`src/rtl/note_recorder_if.sv`:
```
// note_recorder_if: control, key-scanner and read-port signals of the note recorder.
// Ports: slave = recorder side (takes control/key/rd_index, drives read data and status);
//        master = controller/playback side (mirror image).
interface note_recorder_if #(
  parameter int DEPTH_LOG2 = 5,
  parameter int DUR_W      = 26
);
  logic                  rec_start;
  logic                  rec_stop;
  logic [3:0]            pressed_key;
  logic                  key_pressed;
  logic [DEPTH_LOG2-1:0] rd_index;
  logic [3:0]            rd_note;
  logic [DUR_W-1:0]      rd_duration;
  logic [DEPTH_LOG2:0]   note_count;
  logic                  recording;
  logic                  full;
  logic                  rec_done;

  modport slave (
    input  rec_start, rec_stop, pressed_key, key_pressed, rd_index,
    output rd_note, rd_duration, note_count, recording, full, rec_done
  );

  modport master (
    output rec_start, rec_stop, pressed_key, key_pressed, rd_index,
    input  rd_note, rd_duration, note_count, recording, full, rec_done
  );
endinterface

```
`src/rtl/note_recorder.sv`:
```
// note_recorder: records live key presses as {note, duration-in-ticks} entries into a
//   2**DEPTH_LOG2 entry buffer; writes are registered, reads (rd_index) are combinational.
// Ports: clk, rst (async, active-high); io (note_recorder_if.slave): rec_start/rec_stop pulses,
//   pressed_key/key_pressed, rd_index -> rd_note/rd_duration, note_count/recording/full/rec_done.
// Optional feature macro RECORD_REST_EN: silences between notes are stored as note 0.
module note_recorder #(
  parameter int DEPTH_LOG2 = 5,
  parameter int DUR_W      = 26,
  parameter int MIN_TICKS  = 1000000
) (
  input  logic           clk,
  input  logic           rst,
  note_recorder_if.slave io
);
  localparam int                  ENTRIES  = 1 << DEPTH_LOG2;
  localparam logic [DEPTH_LOG2:0] FULL_CNT = {1'b1, {DEPTH_LOG2{1'b0}}};
  localparam logic [DUR_W-1:0]    MIN_T    = DUR_W'(MIN_TICKS);
  localparam logic [DUR_W-1:0]    DUR_MAX  = '1;

  typedef enum logic [1:0] {IDLE, WAIT_KEY, HOLD} state_t;

  state_t              r_state, w_state_nxt;
  logic [3:0]          r_cur_note, w_cur_note_nxt;
  logic [DUR_W-1:0]    r_dur_cnt, w_dur_nxt, w_dur_inc;
  logic [DEPTH_LOG2:0] r_count, w_count_nxt;
  logic                r_full, w_full_nxt;
  logic                r_rec_done, w_done_nxt;
  logic                w_we;
  logic [3:0]          w_wr_note;
  logic [DUR_W-1:0]    w_wr_dur;
  logic                w_active, w_commit_ok, w_rd_hit;
  logic [DUR_W+3:0]    w_rd_ent;
  logic [DUR_W+3:0]    r_mem [ENTRIES];
`ifdef RECORD_REST_EN
  logic [DUR_W-1:0]    r_rest_cnt, w_rest_nxt, w_rest_inc;
`endif

  assign w_active    = io.key_pressed && (io.pressed_key != 4'd0);
  assign w_commit_ok = (r_dur_cnt >= MIN_T);
  assign w_dur_inc   = (r_dur_cnt == DUR_MAX) ? r_dur_cnt : r_dur_cnt + 1'b1;
`ifdef RECORD_REST_EN
  assign w_rest_inc  = (r_rest_cnt == DUR_MAX) ? r_rest_cnt : r_rest_cnt + 1'b1;
`endif

  always_comb begin
    w_state_nxt    = r_state;
    w_cur_note_nxt = r_cur_note;
    w_dur_nxt      = r_dur_cnt;
    w_count_nxt    = r_count;
    w_full_nxt     = r_full;
    w_done_nxt     = 1'b0;
    w_we           = 1'b0;
    w_wr_note      = r_cur_note;
    w_wr_dur       = r_dur_cnt;
`ifdef RECORD_REST_EN
    w_rest_nxt     = r_rest_cnt;
`endif
    if (io.rec_start) begin
      // Start (or restart) wins over everything, including a same-cycle rec_stop.
      w_count_nxt = '0;
      w_full_nxt  = 1'b0;
      w_dur_nxt   = '0;
      w_state_nxt = WAIT_KEY;
`ifdef RECORD_REST_EN
      w_rest_nxt  = '0;
`endif
    end else begin
      case (r_state)
        IDLE: ;
        WAIT_KEY: begin
          if (io.rec_stop) begin
            w_state_nxt = IDLE;
            w_done_nxt  = 1'b1;
          end else if (w_active) begin
            w_cur_note_nxt = io.pressed_key;
            w_dur_nxt      = {{(DUR_W-1){1'b0}}, 1'b1};
            w_state_nxt    = HOLD;
`ifdef RECORD_REST_EN
            // Leading silence (nothing stored yet) is never recorded.
            if (r_rest_cnt >= MIN_T && r_count != '0) begin
              w_we      = 1'b1;
              w_wr_note = 4'd0;
              w_wr_dur  = r_rest_cnt;
            end
`endif
          end else begin
`ifdef RECORD_REST_EN
            w_rest_nxt = w_rest_inc;
`endif
          end
        end
        HOLD: begin
          if (io.rec_stop) begin
            w_we        = w_commit_ok;
            w_state_nxt = IDLE;
            w_done_nxt  = 1'b1;
          end else if (!w_active) begin
            w_we        = w_commit_ok;
            w_state_nxt = WAIT_KEY;
`ifdef RECORD_REST_EN
            w_rest_nxt  = {{(DUR_W-1){1'b0}}, 1'b1};
`endif
          end else if (io.pressed_key != r_cur_note) begin
            // Direct key change: close the old note and open the new one in the same cycle.
            w_we           = w_commit_ok;
            w_cur_note_nxt = io.pressed_key;
            w_dur_nxt      = {{(DUR_W-1){1'b0}}, 1'b1};
          end else begin
            w_dur_nxt = w_dur_inc;
          end
        end
        default: w_state_nxt = IDLE;
      endcase
    end
    // A write that fills the buffer ends recording; a note opened this cycle is dropped.
    if (w_we) begin
      w_count_nxt = r_count + 1'b1;
      if (w_count_nxt == FULL_CNT) begin
        w_full_nxt  = 1'b1;
        w_done_nxt  = 1'b1;
        w_state_nxt = IDLE;
      end
    end
  end

  always_ff @(posedge clk or posedge rst) begin
    if (rst) begin
      r_state    <= IDLE;
      r_cur_note <= 4'd0;
      r_dur_cnt  <= '0;
      r_count    <= '0;
      r_full     <= 1'b0;
      r_rec_done <= 1'b0;
`ifdef RECORD_REST_EN
      r_rest_cnt <= '0;
`endif
    end else begin
      r_state    <= w_state_nxt;
      r_cur_note <= w_cur_note_nxt;
      r_dur_cnt  <= w_dur_nxt;
      r_count    <= w_count_nxt;
      r_full     <= w_full_nxt;
      r_rec_done <= w_done_nxt;
`ifdef RECORD_REST_EN
      r_rest_cnt <= w_rest_nxt;
`endif
    end
  end

  // Storage is not reset; entries at or above note_count are masked on read.
  always_ff @(posedge clk) begin
    if (w_we) begin
      r_mem[r_count[DEPTH_LOG2-1:0]] <= {w_wr_note, w_wr_dur};
    end
  end

  assign w_rd_hit       = ({1'b0, io.rd_index} < r_count);
  assign w_rd_ent       = r_mem[io.rd_index];
  assign io.rd_note     = w_rd_hit ? w_rd_ent[DUR_W+3:DUR_W] : 4'd0;
  assign io.rd_duration = w_rd_hit ? w_rd_ent[DUR_W-1:0]     : '0;
  assign io.note_count  = r_count;
  assign io.recording   = (r_state != IDLE);
  assign io.full        = r_full;
  assign io.rec_done    = r_rec_done;
endmodule

```
`src/flat_wrapper.sv`:
```
// flat-port wrapper written by rule: the top's interface ports become plain ports
module note_recorder_flat 
#(
  parameter int DEPTH_LOG2 = 5,
  parameter int DUR_W      = 26,
  parameter int MIN_TICKS  = 1000000
)
  (clk, rst, io_rec_start, io_rec_stop, io_pressed_key, io_key_pressed, io_rd_index, io_rd_note, io_rd_duration, io_note_count, io_recording, io_full, io_rec_done);
  note_recorder_if #(.DEPTH_LOG2(DEPTH_LOG2), .DUR_W(DUR_W)) io_i ();
  input  logic clk;
  input  logic rst;
  input wire logic [$bits(io_i.rec_start)-1:0] io_rec_start;
  input wire logic [$bits(io_i.rec_stop)-1:0] io_rec_stop;
  input wire logic [$bits(io_i.pressed_key)-1:0] io_pressed_key;
  input wire logic [$bits(io_i.key_pressed)-1:0] io_key_pressed;
  input wire logic [$bits(io_i.rd_index)-1:0] io_rd_index;
  output wire logic [$bits(io_i.rd_note)-1:0] io_rd_note;
  output wire logic [$bits(io_i.rd_duration)-1:0] io_rd_duration;
  output wire logic [$bits(io_i.note_count)-1:0] io_note_count;
  output wire logic [$bits(io_i.recording)-1:0] io_recording;
  output wire logic [$bits(io_i.full)-1:0] io_full;
  output wire logic [$bits(io_i.rec_done)-1:0] io_rec_done;
  assign io_i.rec_start = io_rec_start;
  assign io_i.rec_stop = io_rec_stop;
  assign io_i.pressed_key = io_pressed_key;
  assign io_i.key_pressed = io_key_pressed;
  assign io_i.rd_index = io_rd_index;
  assign io_rd_note = io_i.rd_note;
  assign io_rd_duration = io_i.rd_duration;
  assign io_note_count = io_i.note_count;
  assign io_recording = io_i.recording;
  assign io_full = io_i.full;
  assign io_rec_done = io_i.rec_done;
  note_recorder #(.DEPTH_LOG2(DEPTH_LOG2), .DUR_W(DUR_W), .MIN_TICKS(MIN_TICKS)) u_core (.clk(clk), .rst(rst), .io(io_i));
endmodule
```
`config.mk`:
```
export PLATFORM = ihp-sg13g2
export DESIGN_NAME = note_recorder_flat
export DESIGN_NICKNAME = d
export VERILOG_FILES = /design/src/rtl/note_recorder_if.sv /design/src/rtl/note_recorder.sv /design/src/flat_wrapper.sv
export SDC_FILE = /design/constraint.sdc
export NUM_CORES = 1
export LEC_CHECK = 0
export ABC_CLOCK_PERIOD_IN_PS = 3300
export BUFFER_PORTS_ARGS = -buffer_cell sg13g2_buf_2
export CORE_ASPECT_RATIO = 0.75
export CORE_UTILIZATION = 45
export CTS_BUF_LIST = sg13g2_buf_8
export DETAILED_ROUTE_END_ITERATION = 10
export HOLD_SLACK_MARGIN = 0.15
export PLACE_DENSITY = 0.66
export SETUP_SLACK_MARGIN = 0.15
export SLEW_MARGIN = 10
export SYNTH_ARGS = -nofsm -noshare
export SYNTH_HDL_FRONTEND = slang
export SYNTH_SLANG_ARGS = --single-unit
```
`constraint.sdc`:
```
create_clock -name clk -period 3.3 [get_ports clk]
set_input_delay 0.495 -clock clk [delete_from_list [all_inputs] [get_ports clk]]
set_output_delay 0.495 -clock clk [all_outputs]
set_load 0.01 [all_outputs]
```
==> impl_metrics.csv, run 1 <==
group,metric,value,unit
global_route,overflow,0,
cts,path_clk_slew,30,ps
critical_path,r2r_cells,8,
cts,cts_resized,0,
finish,diodes,0,
routing,via_per_inst,6.20,
sta,drv_fanout,1,
global_route,grt_max_degree,17,
cts,cts_tree,"done",
routing,dr.pass1.iters,5,
synthesis,ys_types,34,
outcome,status,"finished with violations",
routing,wl_metal4,2.85,mm
sta,maxSlewHeadroom,70.3,%
floorplan,pin_count,53,
routing,drc_errors,0,
floorplan,start_util,45.3,%
routing,metal2_length,79.0,mm
global_route,grtUsagemetal3,17.7,%
min_path,hold_class,"in2reg",
critical_path,crit_buf_inv,4,
placed_design,routabilityCongestion,0.451,
pwr,internal_power,20.8,mW
pwr,pwr_density_cell,254,nW/um2
cts,post-cts-setup-buffers,0,
synthesis,yosysTopAreaCell,"dfrbpq_1",
critical_path,endpoint_kind,"output port",
sta,finalCritPeriodShare,85.7,%
pwr,leakage,6460,nW
critical_path,path_cells,"buf_2 > nor2_1 > buf_4 > buf_1 > a22oi_1 > a21oi_1 > nor2_1 > nor2_1 > buf_2",
sta,finalClockSkew,14.3,ps
placed_design,io_buffers,52,
cts,cts_sinks,1000,
floorplan,core,191000,um2
critical_path,required,2800,ps
synthesis,syn_inst,3143,
sta,tightest_slew,744,ps
finish,drive_gt1_share,9.15,%
sta,rsz0062_at_grt,"no",
routing,metal3WireLength,85.4,mm
finish,fin_nets,4440,
floorplan,fp.dieW,542,um
routing,vias,27400,
critical_path,path_class,"in2out",
synthesis,ys_seq_area_share,56.6,%
cts,clock_path_buffers,4,
sta,finalSetupViolations,0,
synthesis,synth_most_common_cell,"dfrbpq_1",
critical_path,path_max_fanout,8,
global_route,grt_util_all_layers,9.53,%
synthesis,avgSynthCellArea,27.5,um2
cts,clk-insertion-delay-late,460,ps
synthesis,yosysWarnings,1,
min_path,hold_depth,2,
synthesis,syn_area,86600,um2
cts,cts_hold_buf,0,
floorplan,fp.dieArea,225000,um2
pwr,power.share.combinational,4.2,%
placed_design,dp_hpwl,125,mm
sta,hold_violations,0,
flow_run,drv_cap,0,
floorplan,die_h,415,um
pwr,pwr-share-seq,66.9,%
sta,period_minus_slack,2830,ps
finish,synthToLayoutAreaGrowth,12.0,%
routing,totalWireLength,167,mm
routing,antenna_left,0,
pwr,p_switching,3.77,mW
pwr,swShare,15.3,%
floorplan,tap_cells,0,
pwr,power_frac_clock,28.9,%
critical_path,critPathSlowestCell,"nor2_1",
synthesis,synthTopCellsByCount,"dfrbpq_1, mux2_1, mux4_1",
critical_path,cp.depth,9,
global_route,top_usage_layer,"Metal2",
sta,tns,0,ps
global_route,metal4_usage,0.193,%
cts,h-tree-depth,5,
sta,slew_viol_final,0,
synthesis,synth_top_area_share,56.6,%
synthesis,ys.flop_type,"dfrbpq_1",
synthesis,ys_ff_latch,1000,
cts,cts_buffers,174,
routing,wl_per_cell,37.8,um
critical_path,path_delay_family,"buffers and inverters",
cts,cts-root-buf,"buf_8",
global_route,grt_pass1_vias,30300,
global_route,antenna_found_initial,0,
sta,max_freq,0.353,GHz
critical_path,critPathLaunchType,"input port",
floorplan,rows,100,
global_route,grt_pass1_wl,244,mm
finish,final_util,50.7,%
synthesis,synthTopCellsByArea,"dfrbpq_1, mux2_1, mux4_1, buf_8, a22oi_1",
critical_path,critPathMostFrequentCell,"nor2_1",
routing,drt_iter0_markers,1355,
global_route,grt_util_metal2,20.3,%
critical_path,crit_arrival,2330,ps
critical_path,critPathMaxStageDelay,590,ps
pwr,ir_drop,4.61,mV
outcome,violations,"fanout limit",
[area by class of cell]
| cell class | count | area (um2) |
|---|---|---|
| Multi-Input combinational cell | 1708 | 31900 |
| Timing Repair Buffer | 547 | 4770 |
| Fill cell | 10000 | 94200 |
| Tie cell | 960 | 6970 |
| Sequential cell | 1000 | 49000 |
| Inverter | 35 | 191 |
| Clock buffer | 177 | 4170 |
[kinds of logic (layout without fill, tap and decap cells)]
| logic type | after synthesis | in the layout | share of synthesized area, % |
|---|---|---|---|
| xor gates and xnor gates | 5 | 5 | 0.0838 |
| muxes | 1218 | 1218 | 31.1 |
| DFF | 1000 | 1000 | 56.6 |
| and+or+nand+nor | 259 | 259 | 3.05 |
| buffers and inverters | 434 | 759 | 6.54 |
| AOI/OAI and AO/OA | 226 | 226 | 2.68 |
| other | 1 | 960 | 0.00838 |
[sequential cells by signal (all words and copies together), names as in the netlist]
name / count
u_core.r_state: 2
u_core.io.rec_done: 1
u_core.r_mem: 960
u_core.r_dur_cnt: 26
u_core.io.full: 1
u_core.r_cur_note: 4
u_core.io.note_count: 6
[power groups by stage]
stage          Sequential, mW  Combinational (mW)  Clock [mW]
5_1_grt                  16.5                1.12        7.61
6_report                 16.5                1.04        7.11
3_5_place_dp             16.7                1.02           0
4_1_cts                  16.5                1.02        7.15
3_3_place_gp             16.6                1.02           0
2_1_floorplan            16.6               0.811           0
[layer usage]
metal | vias to the layer above | share of wire (%)
Metal1 | 14300 | -
Metal2 | 12800 | 47
Metal3 | 375 | 51
Metal4 | 10 | 1.7
Metal5 | - | 0.058
[final timing paths]
path / endpoint / slack, ps / startpoint
worst max-delay path: io_rd_duration[1] / 470 / io_rd_index[3]
worst min-delay path: u_core.r_cur_note[1] / 260 / io_pressed_key[1]
worst max register to register: u_core.r_mem[8][0] / 700 / u_core.r_cur_note[3]
worst min register to register: u_core.io.full / 290 / u_core.io.full
max in group asynchronous: u_core.r_dur_cnt[3] / 2250 / rst
min in group asynchronous: u_core.io.rec_done / 490 / rst
[cells in the final DEF, fill, tap and decap left out, types with 26 or more instances in the layout]
master	n
a21oi_1	67
a22oi_1	129
buf_1	337
buf_2	167
buf_8	197
dfrbpq_1	1000
inv_1	35
mux2_1	978
mux4_1	240
nor2_1	69
nor4_1	26
tiehi	960
[metrics by stage]
stage | power (mW) | instance area, um2 | hold slack (ps) | worst slack (ps) | cells
6_report | 24.6 | 97000 | 264 | 470 | 4427
5_1_grt | 25.2 | 97000 | 160 | 399 | 4427
4_1_cts | 24.6 | 97000 | 182 | 503 | 4427
3_5_place_dp | 17.7 | 92800 | 285 | 256 | 4250
3_3_place_gp | 17.7 | 92800 | 281 | 266 | 4250
2_1_floorplan | 17.4 | 93500 | 293 | 1260 | 4102
Power figures use the tool's default switching activity.
==> run 2: changes to the inputs <==
Settings changed: ABC_AREA set to 1, PLACE_DENSITY 0.66 to 0.65.
==> run 2 against run 1 <==
  * The run still ends with fanout limit unresolved
  * Register-to-register slack worse by 340 ps
  * Synthesized area is 3.2% higher
  * Largest cell class unchanged
  * Flip-flop and latch count stayed put
  * Clock power is 0.7% higher
  * Final area is 5.0% higher
==> impl_metrics.csv, run 2 <==
group,metric,value,unit
flow_run,drv_cap,0,
sta,finalSetupViolations,0,
pwr,p_switching,4.00,mW
pwr,leakage,6310,nW
cts,clk-insertion-delay-late,480,ps
cts,cts_sinks,1000,
outcome,status,"finished with violations",
sta,tightest_slew,901,ps
routing,totalWireLength,206,mm
finish,layout_commonest_cell,"o21ai_1",
sta,slew_viol_final,0,
synthesis,ys.flop_type,"dfrbpq_1",
global_route,top_usage_layer,"Metal2",
global_route,grt_pass1_vias,42400,
global_route,grtUsagemetal3,20.8,%
synthesis,avgSynthCellArea,15.6,um2
synthesis,ys_ff_latch,1000,
synthesis,yosysWarnings,1,
critical_path,reg2reg_setup_slack,360,ps
routing,wl_per_cell,28.7,um
outcome,violations,"fanout limit",
pwr,swShare,16.2,%
floorplan,pin_count,53,
floorplan,rows,101,
synthesis,yosysTopAreaCell,"dfrbpq_1",
routing,antenna_left,0,
synthesis,synth_top_area_share,54.8,%
floorplan,fp.dieW,550,um
placed_design,routabilityCongestion,0.494,
placed_design,post-place-cells,7001,
cts,cts_buffers,174,
sta,finalCritPeriodShare,90.0,%
pwr,power.share.combinational,4.3,%
critical_path,critPathLaunchType,"input port",
floorplan,core,196000,um2
critical_path,endpoint_kind,"register",
sta,drv_fanout,1,
sta,finalClockSkew,17.5,ps
routing,vias,42100,
sta,period_minus_slack,2970,ps
floorplan,fp.dieArea,231000,um2
routing,dr.pass1.iters,7,
global_route,grt_max_degree,17,
routing,drc_errors,0,
pwr,internal_power,20.6,mW
pwr,pwr_density_cell,242,nW/um2
finish,fin_nets,7197,
cts,cts-root-buf,"buf_8",
finish,final_cell_mix,"o21ai_1, nand2_1, dfrbpq_1",
global_route,overflow,0,
finish,fin_cells,7185,
critical_path,path_class,"in2reg",
sta,rsz0062_at_grt,"no",
global_route,grt_pass1_wl,306,mm
critical_path,path_max_fanout,8,
cts,path_clk_slew,30,ps
floorplan,die_h,421,um
global_route,antenna_found_initial,0,
finish,largest_reg_flops,960,
min_path,hold_class,"in2reg",
finish,drive_gt1_share,6.10,%
pwr,pwr-share-seq,66.7,%
cts,h-tree-depth,5,
floorplan,tap_cells,0,
cts,clock_path_buffers,4,
finish,synthToLayoutAreaGrowth,14.0,%
floorplan,start_util,45.5,%
sta,max_freq,0.337,GHz
global_route,grt_util_metal2,24.3,%
placed_design,io_buffers,52,
pwr,ir_drop,6.72,mV
synthesis,synth_most_common_cell,"o21ai_1",
cts,cts_tree,"done",
synthesis,syn_area,89400,um2
pwr,power_frac_clock,29.1,%
routing,drt_iter0_markers,2258,
synthesis,ys_types,32,
synthesis,synthTopCellsByCount,"o21ai_1, nand2_1, dfrbpq_1",
synthesis,synthTopCellsByArea,"dfrbpq_1, o21ai_1, nand2_1, nor2_1, nand3_1",
synthesis,ys_seq_area_share,54.8,%
synthesis,syn_inst,5736,
sta,hold_violations,0,
sta,maxSlewHeadroom,64.1,%
sta,tns,0,ps
global_route,metal4_usage,0.238,%
global_route,grt_util_all_layers,11.3,%
critical_path,required,3630,ps
placed_design,dp_hpwl,157,mm
routing,via_per_inst,5.86,
critical_path,crit_arrival,3300,ps
## run 2: worst paths after layout
| kind | start | end | cells after the start |
|---|---|---|---|
| max in group asynchronous | rst | u_core.r_dur_cnt[10] | 5 |
| max reg2reg | u_core.r_cur_note[1] | u_core.r_mem[31][17] | 14 |
| min in group asynchronous | rst | u_core.io.rec_done | 2 |
| max | io_pressed_key[1] | u_core.r_mem[31][17] | 16 |
| min reg2reg | u_core.r_mem[6][19] | u_core.r_mem[6][19] | 2 |
| min | io_pressed_key[3] | u_core.r_cur_note[3] | 3 |
## run 2: repair_timing
item                                   in CTS  in global routing
resized for setup                           0                  0
setup endpoints to repair                   0                 19
hold buffers                                4                  0
endpoints found under the hold margin       4                  0
setup buffers                               0                  2
## run 2: cells by family (layout without fill, tap and decap cells)
| family | count (synthesis) | in the layout | synth area share, % |
|---|---|---|---|
| other | 1 | 961 | 0.00812 |
| AND/OR/NAND/NOR | 2235 | 2235 | 19.8 |
| AO/OA/AOI/OAI | 1651 | 1651 | 16.8 |
| multiplexers | 13 | 13 | 0.264 |
| XOR/XNOR | 5 | 5 | 0.0812 |
| flip-flops | 1000 | 1000 | 54.8 |
| buffers and inverters | 831 | 1320 | 8.22 |
## run 2: cell type report
class                      instances  area, um2
fill                           11300      94400
inverter                         246       1350
multi-input combinational       3904      33000
antenna                            1       5.44
timing repair buffer             897       7350
clock buffer                     177       4170
tie                              960       6970
sequential                      1000      49000
## run 2: through the flow
step | power [mW] | utilization (%) | worst slack, ps | hold slack (ps) | instance area, um2
after CTS | 24.6 | 51.9 | 163 | 178 | 102000
after detailed placement | 17.6 | 49.7 | -11.0 | 279 | 97600
final | 24.6 | 51.9 | 331 | 261 | 102000
after global routing | 25.2 | 51.9 | 205 | 158 | 102000
after floorplan | 17.3 | - | 1160 | 265 | 96300
after global placement | 17.6 | 49.7 | 46.1 | 275 | 97600
## run 2: critical path, cell delays in order
cell and delay, ps:
dlygate4sd3_1 360, buf_2 90, xnor2_1 90, and4_1 120, inv_1 180, nor3_1 170
nor2b_1 90, nand2_1 90, inv_2 70, buf_1 150, nand2_1 90, nor2_1 690
buf_8 270, buf_1 210, nor2_1 70, a21oi_1 70
## run 2: routing by layer
metal | wire length (um) | vias to the layer above
Metal4 | 6570 | 15
Metal5 | 222 | -
Metal2 | 95600 | 19400
Metal1 | - | 21700
Metal3 | 104000 | 972
## run 2: power by group through the flow
| stage | sequential (mW) | combinational (mW) | clock, mW |
|---|---|---|---|
| after floorplan | 16.6 | 0.690 | 0 |
| after global placement | 16.6 | 1.01 | 0 |
| after detailed placement | 16.6 | 1.02 | 0 |
| after CTS | 16.4 | 1.03 | 7.18 |
| after global routing | 16.4 | 1.18 | 7.64 |
| final | 16.4 | 1.05 | 7.16 |
==> run 3: changes to the inputs <==
Settings changed: RECOVER_POWER set to 25.
==> run 3 against run 2 <==
  * Clock power about the same
  * Flip-flop and latch count unchanged
  * Critical path depth unchanged
  * First-iteration DRC count down 0.18%
  * The flow still finishes with violations (fanout limit)
  * Non-clock buffer count unchanged
  * Final area down 0.23%
  * Sequential power about the same
  * Sequential share of layout area up 0.11 points
  * Largest cell class unchanged
  * Count of clock-buffer cells in the layout unchanged
==> impl_metrics.csv, run 3 (synthesis gave the netlist of run 2 again) <==
group,metric,value,unit
finish,multi_input_area,32900,um2
critical_path,crit_arrival,3350,ps
routing,dr.pass1.iters,5,
floorplan,rows,101,
critical_path,endpoint_kind,"register",
global_route,grt_pass1_wl,306,mm
critical_path,critPathSlowestCell,"nand2_1",
routing,antenna_left,0,
global_route,grt_util_all_layers,11.3,%
cts,cts_resized,0,
global_route,grt_pass1_vias,42400,
routing,metal2_length,95.6,mm
sta,rsz0062_at_grt,"no",
cts,clock_path_buffers,4,
sta,hold_violations,0,
global_route,overflow,0,
floorplan,start_util,45.5,%
finish,synthToLayoutAreaGrowth,13.7,%
cts,cts_sinks,1000,
critical_path,critPathMostFrequentCell,"nand2_1",
finish,layout_commonest_cell,"o21ai_1",
placed_design,io_buffers,52,
global_route,antenna_found_initial,0,
finish,fin_nets,7197,
sta,period_minus_slack,3020,ps
critical_path,critPathLaunchType,"input port",
pwr,leakage,6310,nW
finish,final_cell_mix,"o21ai_1, nand2_1, dfrbpq_1",
outcome,status,"finished with violations",
finish,drive_gt1_share,5.23,%
cts,path_clk_slew,30,ps
routing,drt_iter0_markers,2254,
placed_design,post-place-cells,7001,
routing,metal3WireLength,104,mm
routing,top_layer,"Metal5",
cts,cts_buffers,174,
sta,finalClockSkew,15.7,ps
pwr,pwr_density_cell,242,nW/um2
sta,whs,264,ps
cts,cts_tree,"done",
cts,h-tree-depth,5,
sta,max_freq,0.331,GHz
floorplan,die_h,421,um
floorplan,fp.dieArea,231000,um2
routing,drc_errors,0,
outcome,violations,"fanout limit",
placed_design,routabilityCongestion,0.494,
flow_run,drv_cap,0,
critical_path,reg2reg_setup_slack,330,ps
global_route,grt_max_degree,17,
critical_path,path_class,"in2reg",
critical_path,crit_buf_inv,7,
floorplan,pin_count,53,
sta,maxSlewHeadroom,64.1,%
sta,tightest_slew,901,ps
critical_path,required,3620,ps
sta,finalSetupViolations,0,
cts,cts-root-buf,"buf_8",
finish,fill_cells,11400,
critical_path,path_delay_family,"simple AND/OR/NAND/NOR gates",
pwr,ir_drop,6.73,mV
routing,via_per_inst,5.87,
floorplan,fp.dieW,550,um
routing,wl_metal4,6.63,mm
critical_path,path_cells,"dlygate4sd3_1 > buf_2 > xnor2_1 > and4_1 > inv_1 > nor3_1 > nor2b_1 > nand2_1 > inv_1 > buf_1 > nand2_1 > nor3_2 > nand2_1 > buf_8 > buf_1 > o21ai_1",
routing,vias,42100,
critical_path,path_max_fanout,8,
cts,clk-insertion-delay-late,470,ps
sta,drv_fanout,1,
sta,finalCritPeriodShare,91.6,%
finish,largest_reg_flops,960,
critical_path,critPathMaxStageDelay,590,ps
routing,wl_per_cell,28.7,um
finish,seqCellArea,49000,um2
placed_design,dp_hpwl,157,mm
floorplan,tap_cells,0,
routing,totalWireLength,206,mm
sta,slew_viol_final,0,
floorplan,core,196000,um2
min_path,hold_class,"in2reg",
finish,fin_cells,7185,
==> run 3: tightest hold or removal path: cells and delay by family <==
family	cells	cell delay [ps]
buf+inv	2	130
compound gates	1	80
==> run 3: final cells by class <==
cell class	instances	share of cell area [%]
tie	960	6.86
sequential	1000	48.2
antenna	1	0.00536
multi-input combinational	3904	32.4
timing repair buffer	897	7.09
inverter	246	1.33
clock buffer	177	4.11
==> run 3: through the flow <==
| step | total power [mW] | setup TNS, ps | cell area [um2] | setup slack [ps] | utilization, % |
|---|---|---|---|---|---|
| 2_1_floorplan | 17.3 | 0 | 96300 | 1160 | - |
| 3_3_place_gp | 17.6 | 0 | 97600 | 46.1 | 49.7 |
| 3_5_place_dp | 17.6 | -11.0 | 97600 | -11.0 | 49.7 |
| 4_1_cts | 24.6 | 0 | 102000 | 163 | 51.9 |
| 5_1_grt | 25.2 | 0 | 102000 | 134 | 51.8 |
| 6_report | 24.6 | 0 | 102000 | 279 | 51.8 |
==> run 3: timing repair <==
item / 4_1_cts / 5_1_grt
endpoints found under the hold margin: 4 / 0
hold buffers: 4 / 0
setup buffers: 0 / 2
setup endpoints to repair: 0 / 19
==> run 3: path summary, 6_finish.rpt <==
path | cells past startpoint | to | startpoint
min in group asynchronous | 2 | u_core.io.rec_done | rst
max in group asynchronous | 5 | u_core.r_dur_cnt[10] | rst
setup reg to reg | 14 | u_core.r_mem[21][23] | u_core.r_cur_note[1]
setup / recovery | 16 | u_core.r_mem[21][23] | io_pressed_key[1]
hold reg to reg | 2 | u_core.r_mem[7][19] | u_core.r_mem[7][19]
hold / removal | 3 | u_core.r_cur_note[3] | io_pressed_key[3]
==> run 3: routing by layer <==
layer | global-route usage [%] | vias to the layer above
Metal1 | - | 21700
Metal2 | 24.3 | 19600
Metal3 | 20.8 | 895
Metal4 | 0.238 | 18
Metal5 | 0.0190 | -
==> run 3: power by group <==
part / switching [mW] / internal (mW)
Clock: 3.19 / 3.96
Sequential: 0.0265 / 16.4
Combinational: 0.777 / 0.274
